**config.mk**
```make
export PLATFORM = ihp-sg13g2
export DESIGN_NAME = mem_arbiter
export DESIGN_NICKNAME = d
export VERILOG_FILES = /design/src/rtl/mem_arbiter.sv
export SDC_FILE = /design/constraint.sdc
export NUM_CORES = 1
export LEC_CHECK = 0
export BUFFER_PORTS_ARGS = -buffer_cell sg13g2_buf_2
export CORE_MARGIN = 22
export CORE_UTILIZATION = 40
export DETAILED_ROUTE_END_ITERATION = 10
export GPL_TIMING_DRIVEN = 0
export PLACE_DENSITY = 0.76
export SYNTH_ARGS = -nofsm -noshare
export SYNTH_HDL_FRONTEND = slang
export SYNTH_SLANG_ARGS = --single-unit
```
**constraint.sdc**
```tcl
create_clock -name CLK -period 0.9 [get_ports CLK]
set_input_delay 0.09 -clock CLK [delete_from_list [all_inputs] [get_ports CLK]]
set_output_delay 0.09 -clock CLK [all_outputs]
set_load 0.02 [all_outputs]
```
**src/rtl/mem_arbiter.sv**
```systemverilog
// mem_arbiter: N-channel round-robin arbiter sharing one block memory over the read/write/busywait handshake.
// Define ARB_FIXED_PRIO_EN to make arbitration always scan from channel 0 (fixed priority).
module mem_arbiter #(
    parameter int NUM_CH  = 2,
    parameter int ADDR_W  = 28,
    parameter int BLOCK_W = 128,
    parameter int GW      = (NUM_CH > 1) ? $clog2(NUM_CH) : 1
) (
    input  logic                       CLK,
    input  logic                       RESET,
    input  logic [NUM_CH-1:0]          ch_read,
    input  logic [NUM_CH-1:0]          ch_write,
    input  logic [NUM_CH*ADDR_W-1:0]   ch_address,
    input  logic [NUM_CH*BLOCK_W-1:0]  ch_writedata,
    output logic [NUM_CH*BLOCK_W-1:0]  ch_readdata,
    output logic [NUM_CH-1:0]          ch_busywait,
    output logic                       mem_read,
    output logic                       mem_write,
    output logic [ADDR_W-1:0]          mem_address,
    output logic [BLOCK_W-1:0]         mem_writedata,
    input  logic [BLOCK_W-1:0]         mem_readdata,
    input  logic                       mem_busywait,
    output logic [GW-1:0]              grant_ch,
    output logic                       grant_valid
);
    typedef enum logic [1:0] {IDLE, ISSUE, WAIT, DONE} state_t;

    state_t            state, state_nx;
    logic [NUM_CH-1:0] req;
    logic [GW-1:0]     rr_ptr, pick, idx;
    logic              pick_valid, op_wr, cmd;

    assign req = ch_read | ch_write;

    // Downward scan with overwrite leaves the channel closest to rr_ptr as the winner
    always_comb begin
        pick = '0;
        pick_valid = 1'b0;
        idx = '0;
        for (int k = NUM_CH - 1; k >= 0; k--) begin
            idx = GW'((int'(rr_ptr) + k) % NUM_CH);
            if (req[idx]) begin
                pick = idx;
                pick_valid = 1'b1;
            end
        end
    end

    always_ff @(posedge CLK or negedge RESET) begin
        if (!RESET) state <= IDLE;
        else state <= state_nx;
    end

    always_comb begin
        state_nx = (state == IDLE)  ? (pick_valid ? ISSUE : IDLE) :
                   (state == ISSUE) ? WAIT :
                   (state == WAIT)  ? (mem_busywait ? WAIT : DONE) : IDLE;
    end

    always_comb begin
        cmd = (state == ISSUE) || (state == WAIT);
        mem_read = cmd & ~op_wr;
        mem_write = cmd & op_wr;
        grant_valid = state != IDLE;
        ch_busywait = '0;
        for (int i = 0; i < NUM_CH; i++)
            ch_busywait[i] = req[i] & ~(state == DONE && grant_ch == GW'(i));
    end

    // Command is latched in IDLE so requests changing mid-transaction are ignored
    always_ff @(posedge CLK or negedge RESET) begin
        if (!RESET) begin
            grant_ch <= '0;
            op_wr <= 1'b0;
            mem_address <= '0;
            mem_writedata <= '0;
            rr_ptr <= '0;
            ch_readdata <= '0;
        end else begin
            if (state == IDLE && pick_valid) begin
                grant_ch <= pick;
                op_wr <= ch_write[pick];
                mem_address <= ch_address[pick*ADDR_W +: ADDR_W];
                mem_writedata <= ch_writedata[pick*BLOCK_W +: BLOCK_W];
            end
            if (state == WAIT && !mem_busywait && !op_wr)
                ch_readdata[grant_ch*BLOCK_W +: BLOCK_W] <= mem_readdata;
            if (state == DONE)
`ifdef ARB_FIXED_PRIO_EN
                rr_ptr <= '0;
`else
                rr_ptr <= (int'(grant_ch) == NUM_CH - 1) ? '0 : grant_ch + 1'b1;
`endif
        end
    end
endmodule

```
After elaboration in Yosys (flattened, before gate mapping)
Index checks and enable logic that the tools add are counted.
Storage, ports and cells
  bits in registers: 417
  input port bits: 447
  output and inout port bits: 418
Operators by class
  add/sub/neg operators: 3
  multipliers: 1
  $lt $le $gt $ge: 3
  equal/unequal tests: 3
  shift operators: 4
  multiplexer cells: 17
  bitwise operators: 9
  reductions and logical operators: 10
Operators by type and width (count)
  $bwmux W256: 1
  $shift A128 B34 Y256 const A: 1
  $shiftx A128 B34 Y256: 1
  $shiftx A256 B9 Y128: 1
  $shiftx A56 B7 Y28: 1
  $neg A8 Y34: 1
  $mux W1: 13
  $lt A1 B2 Y1 const B: 3
  $mux W2: 3
  $logic_and A1 B1 Y1: 5
  $and A1 B1 Y1: 4
  $eq A2 B2 Y1 const B: 2
  $mul A1 B3 Y4 const B: 1
  $not A1 Y1: 4
  $add A1 B1 Y1 const B: 2
  $eq A2 B1 Y1 const B: 1
  $logic_not A1 Y1: 2
  $logic_not A2 Y1: 1
  $or A2 B2 Y2: 1
  $reduce_bool A2 Y1: 1
  $logic_or A1 B1 Y1: 1

Logic depth before layout (Yosys ltp)
Gate-level depths: netlist of run 1.
  word-level depth: 7
  gate-level depth with buffers: 7
  depth with buffers taken out: 4

Least setup slack after synthesis of run 1
OpenSTA, ideal clock, no wires.
  path type: reg-to-reg
  from: reg state[0]
  to: reg mem_address[0]
  setup time: 0.122 ns
  arrival time: 0.950 ns
  setup slack: -0.172 ns
  cell stages (with the launch flop): 8
  path buffers: 4
  clock period less this slack: 1.072 ns
  path through: dfrbpq_1 > buf_8 > or2_1 > a21oi_1 > buf_8 > buf_16 > buf_8 > mux2_1
Between the ends
  word-level cells in the longest chain between the ends: 2
Ends and longest elaborated chain
  start: declaration: RTL line 28  | state_t state, state_nx;
  start signal: assignment: RTL line 51  | else state <= state_nx;
  $logic_not A2 Y1: RTL line 80  | if (state == IDLE && pick_valid) begin
  $logic_and A1 B1 Y1: RTL line 80
  end signal: assignment: RTL line 83  | mem_address <= ch_address[pick*ADDR_W +: ADDR_W];
  end: declaration: RTL line 19  | output logic [ADDR_W-1:0] mem_address,
No other way between the ends.
A chain may end at the register's enable or synchronous reset.

Worst setup path after layout of run 1
  from: reg rr_ptr
  to: reg mem_writedata[109]
Between the ends
  word-level cells in the longest chain between the ends: 6
  elaborated cells on any way between the ends: 11
  classes of those cells: add/sub (1); shift (1); mux (8); reduce/logical (1)
Ends and longest elaborated chain
  start: declaration: RTL line 30  | logic [GW-1:0] rr_ptr, pick, idx;
  start signal: assignment: RTL line 92  | rr_ptr <= (int'(grant_ch) == NUM_CH - 1) ? '0 : grant_ch + 1'b1;
  $add A1 B1 Y1: RTL line 41  | idx = GW'((int'(rr_ptr) + k) % NUM_CH);
  $mux W1 (implied by the code) (2 in a row): RTL line 42  | if (req[idx]) begin
  $mux W1 (2 in a row): RTL line 42
  $shiftx A256 B9 Y128 or $logic_and A1 B1 Y1 (tied branches): RTL line 84, 80
  end signal: assignment: RTL line 84  | mem_writedata <= ch_writedata[pick*BLOCK_W +: BLOCK_W];
  end: declaration: RTL line 20  | output logic [BLOCK_W-1:0] mem_writedata,
Several ways; a longest one is shown, not always the timed one. The select of a mux whose other input is x is not followed.

==> results.md, run 1 <==
* 8 — maximum net fanout on the critical path
* 0 — number of design rule violations left after detail routing
* 417 — number of storage elements in the synthesis netlist
* negative setup slack — failing checks
* 0 — final hold vios
* 0.007832 ns — clk_skew
* 1 — YS warnings
* 0 — Routed Antenna Nets
* 1528 — syn_nets
* 0 — Max Cap Violations
* -0.41 ns — setup slack, reg-to-reg
* 30.33 sq um — syn avg cell area
* 111400 um — detailed-route wire length
* 864 — I/O Buffers
* 765.8 MHz — Peak Freq
* true — setup repair after global routing missed its margin
* 5 — crit path buf inv count
* flip-flop to flip-flop — critical path class
* 0.29 ns — worst skew pair latency
* 14.34k — Vias
* o21ai_1 -> buf_4 -> buf_8 -> buf_16 -> buf_8 -> buf_4 -> mux2_1 -> mux2_1 — list of cells traversed by the critical path
* 57.64% — area growth from synthesis to layout
* 0.21 ns — largest stage delay on the critical path
* -135.66 ns — sum of negative setup slack
* 81100 sq um — standard cell core area
* 18.38 mV — peak supply drop
* 149000 um — global-route wire length before repair
* 49.19% — share of cells above drive strength 1
* 47.48 um — average routed wire per standard cell
* mem_writedata[78] — hold endpoint
* mem_writedata[109] — reg-to-reg endpoint
* 1081 — post-synthesis cell count
* rr_ptr — Crit Reg-Reg Startpoint
* 0.03 ns — Reg clk slew, reported paths
* 330.3 um — die span in y
* 1.306 ns — crit path time final
* 1.47 ns — Worst Path Arrival
* 3 — Max Buffers Root-to-Sink
* buffers and inverters — family with the most delay on the worst path
* 11 — largest net degree at the start of global routing
* 427 — Setup violations, final
* 4 — first-pass iteration count of the detailed router
* ch_writedata[78] — Worst Min Path Start
* 3 — H-tree level count
* 93.19 mW — PnR Total Power
* 0 — number of max-fanout violations in the final report
* built — clock tree from TritonCTS
* buf_16 — cell at the root of the clock tree
* 3417 — number of fillers in the final layout
* 40.43% — starting density of the core
* 8 — R2R cell count
* finished with violations — status
* primary input to flip-flop — kind of path behind the tightest hold check
* 89.70% — headroom to the max-slew limit
* 0.2582 ns — Tightest Pin Transition
* 0 — count of inserted tapcells
* mux2_1 — critical path's slowest cell
* 109100 sq um — full die area
* 18 — unique cell type count in the Yosys netlist
* 12.76% — total global routing track utilization
* -0.4059 ns — PnR worst setup slack
* 87860 um — sum of net half-perimeters after detailed placement
* 1803 nW/um^2 — Pwr Density
* 865 — I/O pins
* flip-flop — element type at the critical path start
* 32790 sq um — cell area after synthesis
* 0.6460 — global placement routability congestion
* 1.06 ns — Data required, critical path
* 0 — global route overflow
* 6.109 — average via count per standard cell
* flip-flop — crit path capture type
* 62 — number of buffers created by CTS
* 0 — number of pins exceeding their max-slew limit in the final report
* 2495 nW — LEAKAGE
* 330.3 um — die extent in x
* 859 — Starting DRT DRC Count
* 75 — FP Rows
* 2 — number of antenna violations at the first check in global routing
* 145.1% — final worst path period share
* 417 — sink count of the clock tree
* 3 — number of cells on the worst hold path
* 2790 — number of nets in the final layout
* 15.52k — via count of the first global-routing pass
* 62.30% — sequential cell area fraction in the yosys report
==> cell families after synthesis <==
logic type / count (synthesis) / synth area share [%]
muxes: 569 / 31.48
AOI/OAI and AO/OA: 8 / 0.2545
xor gates and xnor gates: 1 / 0.04426
buffers and inverters: 67 / 5.411
and+or+nand+nor: 19 / 0.5090
DFF: 417 / 62.30
==> flip-flops by register name, indices dropped and copies added (netlist names) <==
name,count
ch_readdata,256
mem_writedata,128
mem_address,28
state,2
grant_ch,1
op_wr,1
rr_ptr,1
==> cell type report <==
class                      instances  area [sq um]  share of cell area, %
sequential                       417         20430                  39.53
timing repair buffer            1204         15400                  29.79
multi-input combinational        597         10610                  20.53
clock buffer                      66          2994                  5.792
buffer                            61          2243                  4.338
clock inverter                     1         5.443                0.01053
antenna                            1         5.443                0.01053
==> metal layers <==
layer	GRT usage (%)	wire length (um)
Metal5	0	0
Metal3	19.33	47110
Metal2	32.50	60890
Metal4	0.6429	3425
==> tightest hold or removal path, stage by stage <==
cell	delay [ns]
buf_2	0.05
mux2_1	0.09
mux2_1	0.08
==> metrics by stage <==
step	std cells	util [%]	setup slack, ns	cell area [sq um]	hold WS, ns
3_5_place_dp	2078	51.70	-1.286	41930	0.2894
3_3_place_gp	1945	50.51	-4.519	40960	0.2857
5_1_grt	2347	63.74	-0.4807	51690	0.01348
6_report	2347	63.74	-0.4059	51690	0.08430
4_1_cts	2329	62.72	-0.4557	50870	0.008325
2_1_floorplan	1081	-	-0.1235	33130	0.1870
==> timing repair <==
item | 4_1_cts | 5_1_grt
endpoints found under the setup margin | 739 | 514
hold endpoints to repair | 257 | 0
pin swaps | 5 | 9
setup buffers | 57 | 22
hold buffers | 129 | 0
resized for setup | 325 | 85
cloned | 0 | 0
==> cells in the mapped netlist <==
master,number,area [sq um]
a21o_1,3,38.10
nor2_2,2,21.77
nor2_1,5,36.29
nor2b_1,1,9.072
nand3_1,2,18.14
buf_8,46,1085
mux2_1,569,10320
o21ai_1,2,18.14
and2_1,2,18.14
xor2_1,1,14.52
or2_1,2,18.14
nor3_2,1,16.33
buf_4,5,72.58
dfrbpq_1,417,20430
buf_2,3,27.22
buf_16,13,589.7
nand2_1,4,29.03
a21oi_1,3,27.22
==> power breakdown <==
part / total [mW] / switching [mW] / internal, mW
Sequential: 41.0 / 3.47 / 37.6
Combinational: 35.9 / 15.9 / 20.0
Clock: 16.3 / 5.60 / 10.7
==> cell usage in the layout (no fill, tap or decap) <==
| cell | Yosys | routed |
|---|---|---|
| or2_1 | 2 | 1 |
| inv_1 | 0 | 1 |
| nor3_2 | 1 | 1 |
| nor2_2 | 2 | 3 |
| xor2_1 | 1 | 1 |
| mux2_1 | 569 | 565 |
| buf_1 | 0 | 62 |
| nor2b_1 | 1 | 1 |
| buf_2 | 3 | 879 |
| nor2_1 | 5 | 4 |
| or2_2 | 0 | 1 |
| buf_4 | 5 | 11 |
| buf_8 | 46 | 64 |
| dlygate4sd3_1 | 0 | 129 |
| antennanp | 0 | 1 |
| dfrbpq_2 | 0 | 3 |
| o21ai_1 | 2 | 2 |
| mux2_2 | 0 | 4 |
| nand2_2 | 0 | 1 |
| a21oi_2 | 0 | 1 |
| a21oi_1 | 3 | 2 |
| dfrbpq_1 | 417 | 414 |
| a21o_1 | 3 | 3 |
| and2_1 | 2 | 2 |
| buf_16 | 13 | 186 |
| nand2_1 | 4 | 3 |
| nand3_1 | 2 | 2 |
==> worst max-delay path by stage <==
stage               startpoint                 end  slack (ns)  cells past startpoint
floorplan             state[0]    ch_readdata[100]       -0.12                      7
global placement         RESET    ch_readdata[118]       -4.52                      1
detailed placement    state[0]     ch_readdata[43]       -1.29                      9
CTS                   state[0]    ch_readdata[232]       -0.46                      9
global route          state[0]    ch_readdata[175]       -0.48                      8
finish                  rr_ptr  mem_writedata[109]       -0.41                      8
Note: power is estimated with default switching activity, not from simulation.
==> run 2: changes to the inputs <==
--- a/config.mk
+++ b/config.mk
@@ -7,10 +7,10 @@
 export LEC_CHECK = 0
 export BUFFER_PORTS_ARGS = -buffer_cell sg13g2_buf_2
 export CORE_MARGIN = 22
-export CORE_UTILIZATION = 40
+export CORE_UTILIZATION = 44
 export DETAILED_ROUTE_END_ITERATION = 10
 export GPL_TIMING_DRIVEN = 0
-export PLACE_DENSITY = 0.76
+export PLACE_DENSITY = 0.82
 export SYNTH_ARGS = -nofsm -noshare
 export SYNTH_HDL_FRONTEND = slang
 export SYNTH_SLANG_ARGS = --single-unit
==> results.md, run 2 (synthesis results as in run 1) <==
* 67.50% — area growth from synthesis to layout
* 10610 sq um — multi-input gate area in the final layout
* 74200 sq um — standard cell core area
* 74.02% — utilization of the core after routing
* 0 — Max Cap Violations
* 0.6685 — global placement routability congestion
* 0.36 ns — worst skew pair latency
* 1743 nW/um^2 — Pwr Density
* buf_8 — cell at the root of the clock tree
* 165400 um — global-route wire length before repair
* 722.0 MHz — Peak Freq
* dfrbpq_1 — critical path's slowest cell
* 38.98 mV — peak supply drop
* 2356 — number of fillers in the final layout
* finished with violations — status
* 0 — Routed Antenna Nets
* primary input to flip-flop — kind of path behind the tightest hold check
* 51.64 um — average routed wire per standard cell
* buf_16 — most frequent cell on the critical path
* 15.12% — total global routing track utilization
* buf_2, mux2_1, dfrbpq_1 — highest-count cells in the layout ignoring fill and taps
* 6.715 — average via count per standard cell
* 2963 — number of nets in the final layout
* 16.91k — Vias
* 0.22 ns — largest stage delay on the critical path
* 317.0 um — die span in y
* 1.12 ns — Data required, critical path
* 21.65% — Global Route Metal3 Usage
* 256 — max reg flops
* 0 — final hold vios
* 0.02047 ns — clk_skew
* 865 — I/O pins
* 0 — number of design rule violations left after detail routing
* -1.374 ns — pre-CTS setup slack
* 1.934% — Metal4 usage in global routing
* true — setup repair after global routing missed its margin
* 89.00% — headroom to the max-slew limit
* buf_2 — leading cell type in the layout, fill and taps excluded
* 0 — number of antenna violations at the first check in global routing
* 16.58k — via count of the first global-routing pass
* 83470 um — sum of net half-perimeters after detailed placement
* 0 — number of max-fanout violations in the final report
* 153.9% — final worst path period share
* 0 — count of inserted tapcells
* 38.89% — routing usage on Metal2
* ch_readdata — top register by number of flip-flops
* 467 — Setup violations, final
* 0 — antenna cells
* 0 — number of pins exceeding their max-slew limit in the final report
* 11 — largest net degree at the start of global routing
* 8 — crit path buf inv count
* flip-flop to flip-flop — critical path class
* 62 — number of buffers created by CTS
* 20440 sq um — sequential standard cell area
* 1550 — Starting DRT DRC Count
* 5 — first-pass iteration count of the detailed router
* 417 — sink count of the clock tree
* 8 — maximum net fanout on the critical path
* ch_readdata: 256 flops, mem_writedata: 128 flops, mem_address: 28 flops — biggest registers after layout
* built — clock tree from TritonCTS
* 1.60 ns — Worst Path Arrival
* flip-flop — crit path capture type
* 3 — Max Buffers Root-to-Sink
* 0.03 ns — Reg clk slew, reported paths
* 46.96% — share of cells above drive strength 1
* negative setup slack — failing checks
* 1.385 ns — crit path time final
* 2000 nW — LEAKAGE
* 3 — H-tree level count
* 130100 um — detailed-route wire length
* buffers and inverters — family with the most delay on the worst path
* 0 — global route overflow
* 72 — FP Rows
* 0.2757 ns — Tightest Pin Transition
* nor3_2 -> buf_2 -> nand2_2 -> nor2_2 -> buf_8 -> buf_16 -> buf_16 -> buf_16 -> buf_16 -> buf_16 -> buf_16 -> mux2_1 — list of cells traversed by the critical path
* -0.4850 ns — PnR worst setup slack
* flip-flop — element type at the critical path start
* Metal2 — most utilized layer in the global route result
* 44.19% — starting density of the core
* 864 — I/O Buffers
* 317.0 um — die extent in x
* 100500 sq um — full die area
[run 2: changes by cell type in the layout (fill, tap and decap cells not counted), moves of 2 or more]
cell	delta
buf_1	-4
buf_16	+17
buf_2	+11
buf_4	+2
buf_8	-5
dlygate4sd3_1	+152
mux2_1	-3
mux2_2	+3
[run 2: report_power, final]
part           internal [mW]  total, mW  switching [mW]
Clock                   9.88       15.6            5.77
Sequential              37.6       41.5            3.99
Combinational           21.4       38.6            17.2
[run 2: area by class of cell]
class	count	share of cell area, %
buffer	56	4.066
clock inverter	1	0.009910
timing repair buffer	1382	34.30
clock buffer	66	5.094
sequential	417	37.20
multi-input combinational	597	19.32
[run 2: path summary, 6_finish.rpt]
check	start	endpoint	slack, ns	depth (start not counted)
min	ch_writedata[88]	mem_writedata[88]	0.04	3
max reg2reg	op_wr	ch_readdata[118]	-0.48	12
min in group asynchronous	RESET	ch_readdata[146]	0.24	3
max in group asynchronous	RESET	ch_readdata[179]	-0.02	6
min reg2reg	ch_readdata[201]	ch_readdata[201]	0.31	1
max	op_wr	ch_readdata[118]	-0.48	12
[run 2: stage by stage]
step	setup TNS, ns	hold slack [ns]	instances	instance area [sq um]	power, mW
floorplan	-41.16	0.1870	1081	33130	57.03
global placement	-1831.30	0.2847	1945	40960	69.14
detailed placement	-538.95	0.2877	2076	41910	69.91
CTS	-140.70	0.000002304	2462	52610	89.94
global route	-193.81	-0.01193	2519	54930	97.92
finish	-164.33	0.04266	2519	54930	95.76
[run 2: worst reg2reg max path, stage by stage (launching register included)]
cell	delay (ns)
dfrbpq_1	0.22
nor3_2	0.11
buf_2	0.11
nand2_2	0.05
nor2_2	0.07
buf_8	0.09
buf_16	0.07
buf_16	0.06
buf_16	0.06
buf_16	0.07
buf_16	0.07
buf_16	0.07
mux2_1	0.19
[run 2: layer usage]
metal   up-vias  wire length, um
Metal1     7121                -
Metal2     8690            67820
Metal3     1085            50890
Metal4       18            11230
Metal5        -              162
[run 2: what timing repair did]
action / 4_1_cts / 5_1_grt
gates resized for setup: 314 / 184
pin swaps: 5 / 7
gates cloned: 0 / 0
endpoints found under the hold margin: 331 / 15
setup endpoints to repair: 645 / 569
hold buffers: 259 / 22
setup buffers: 65 / 47
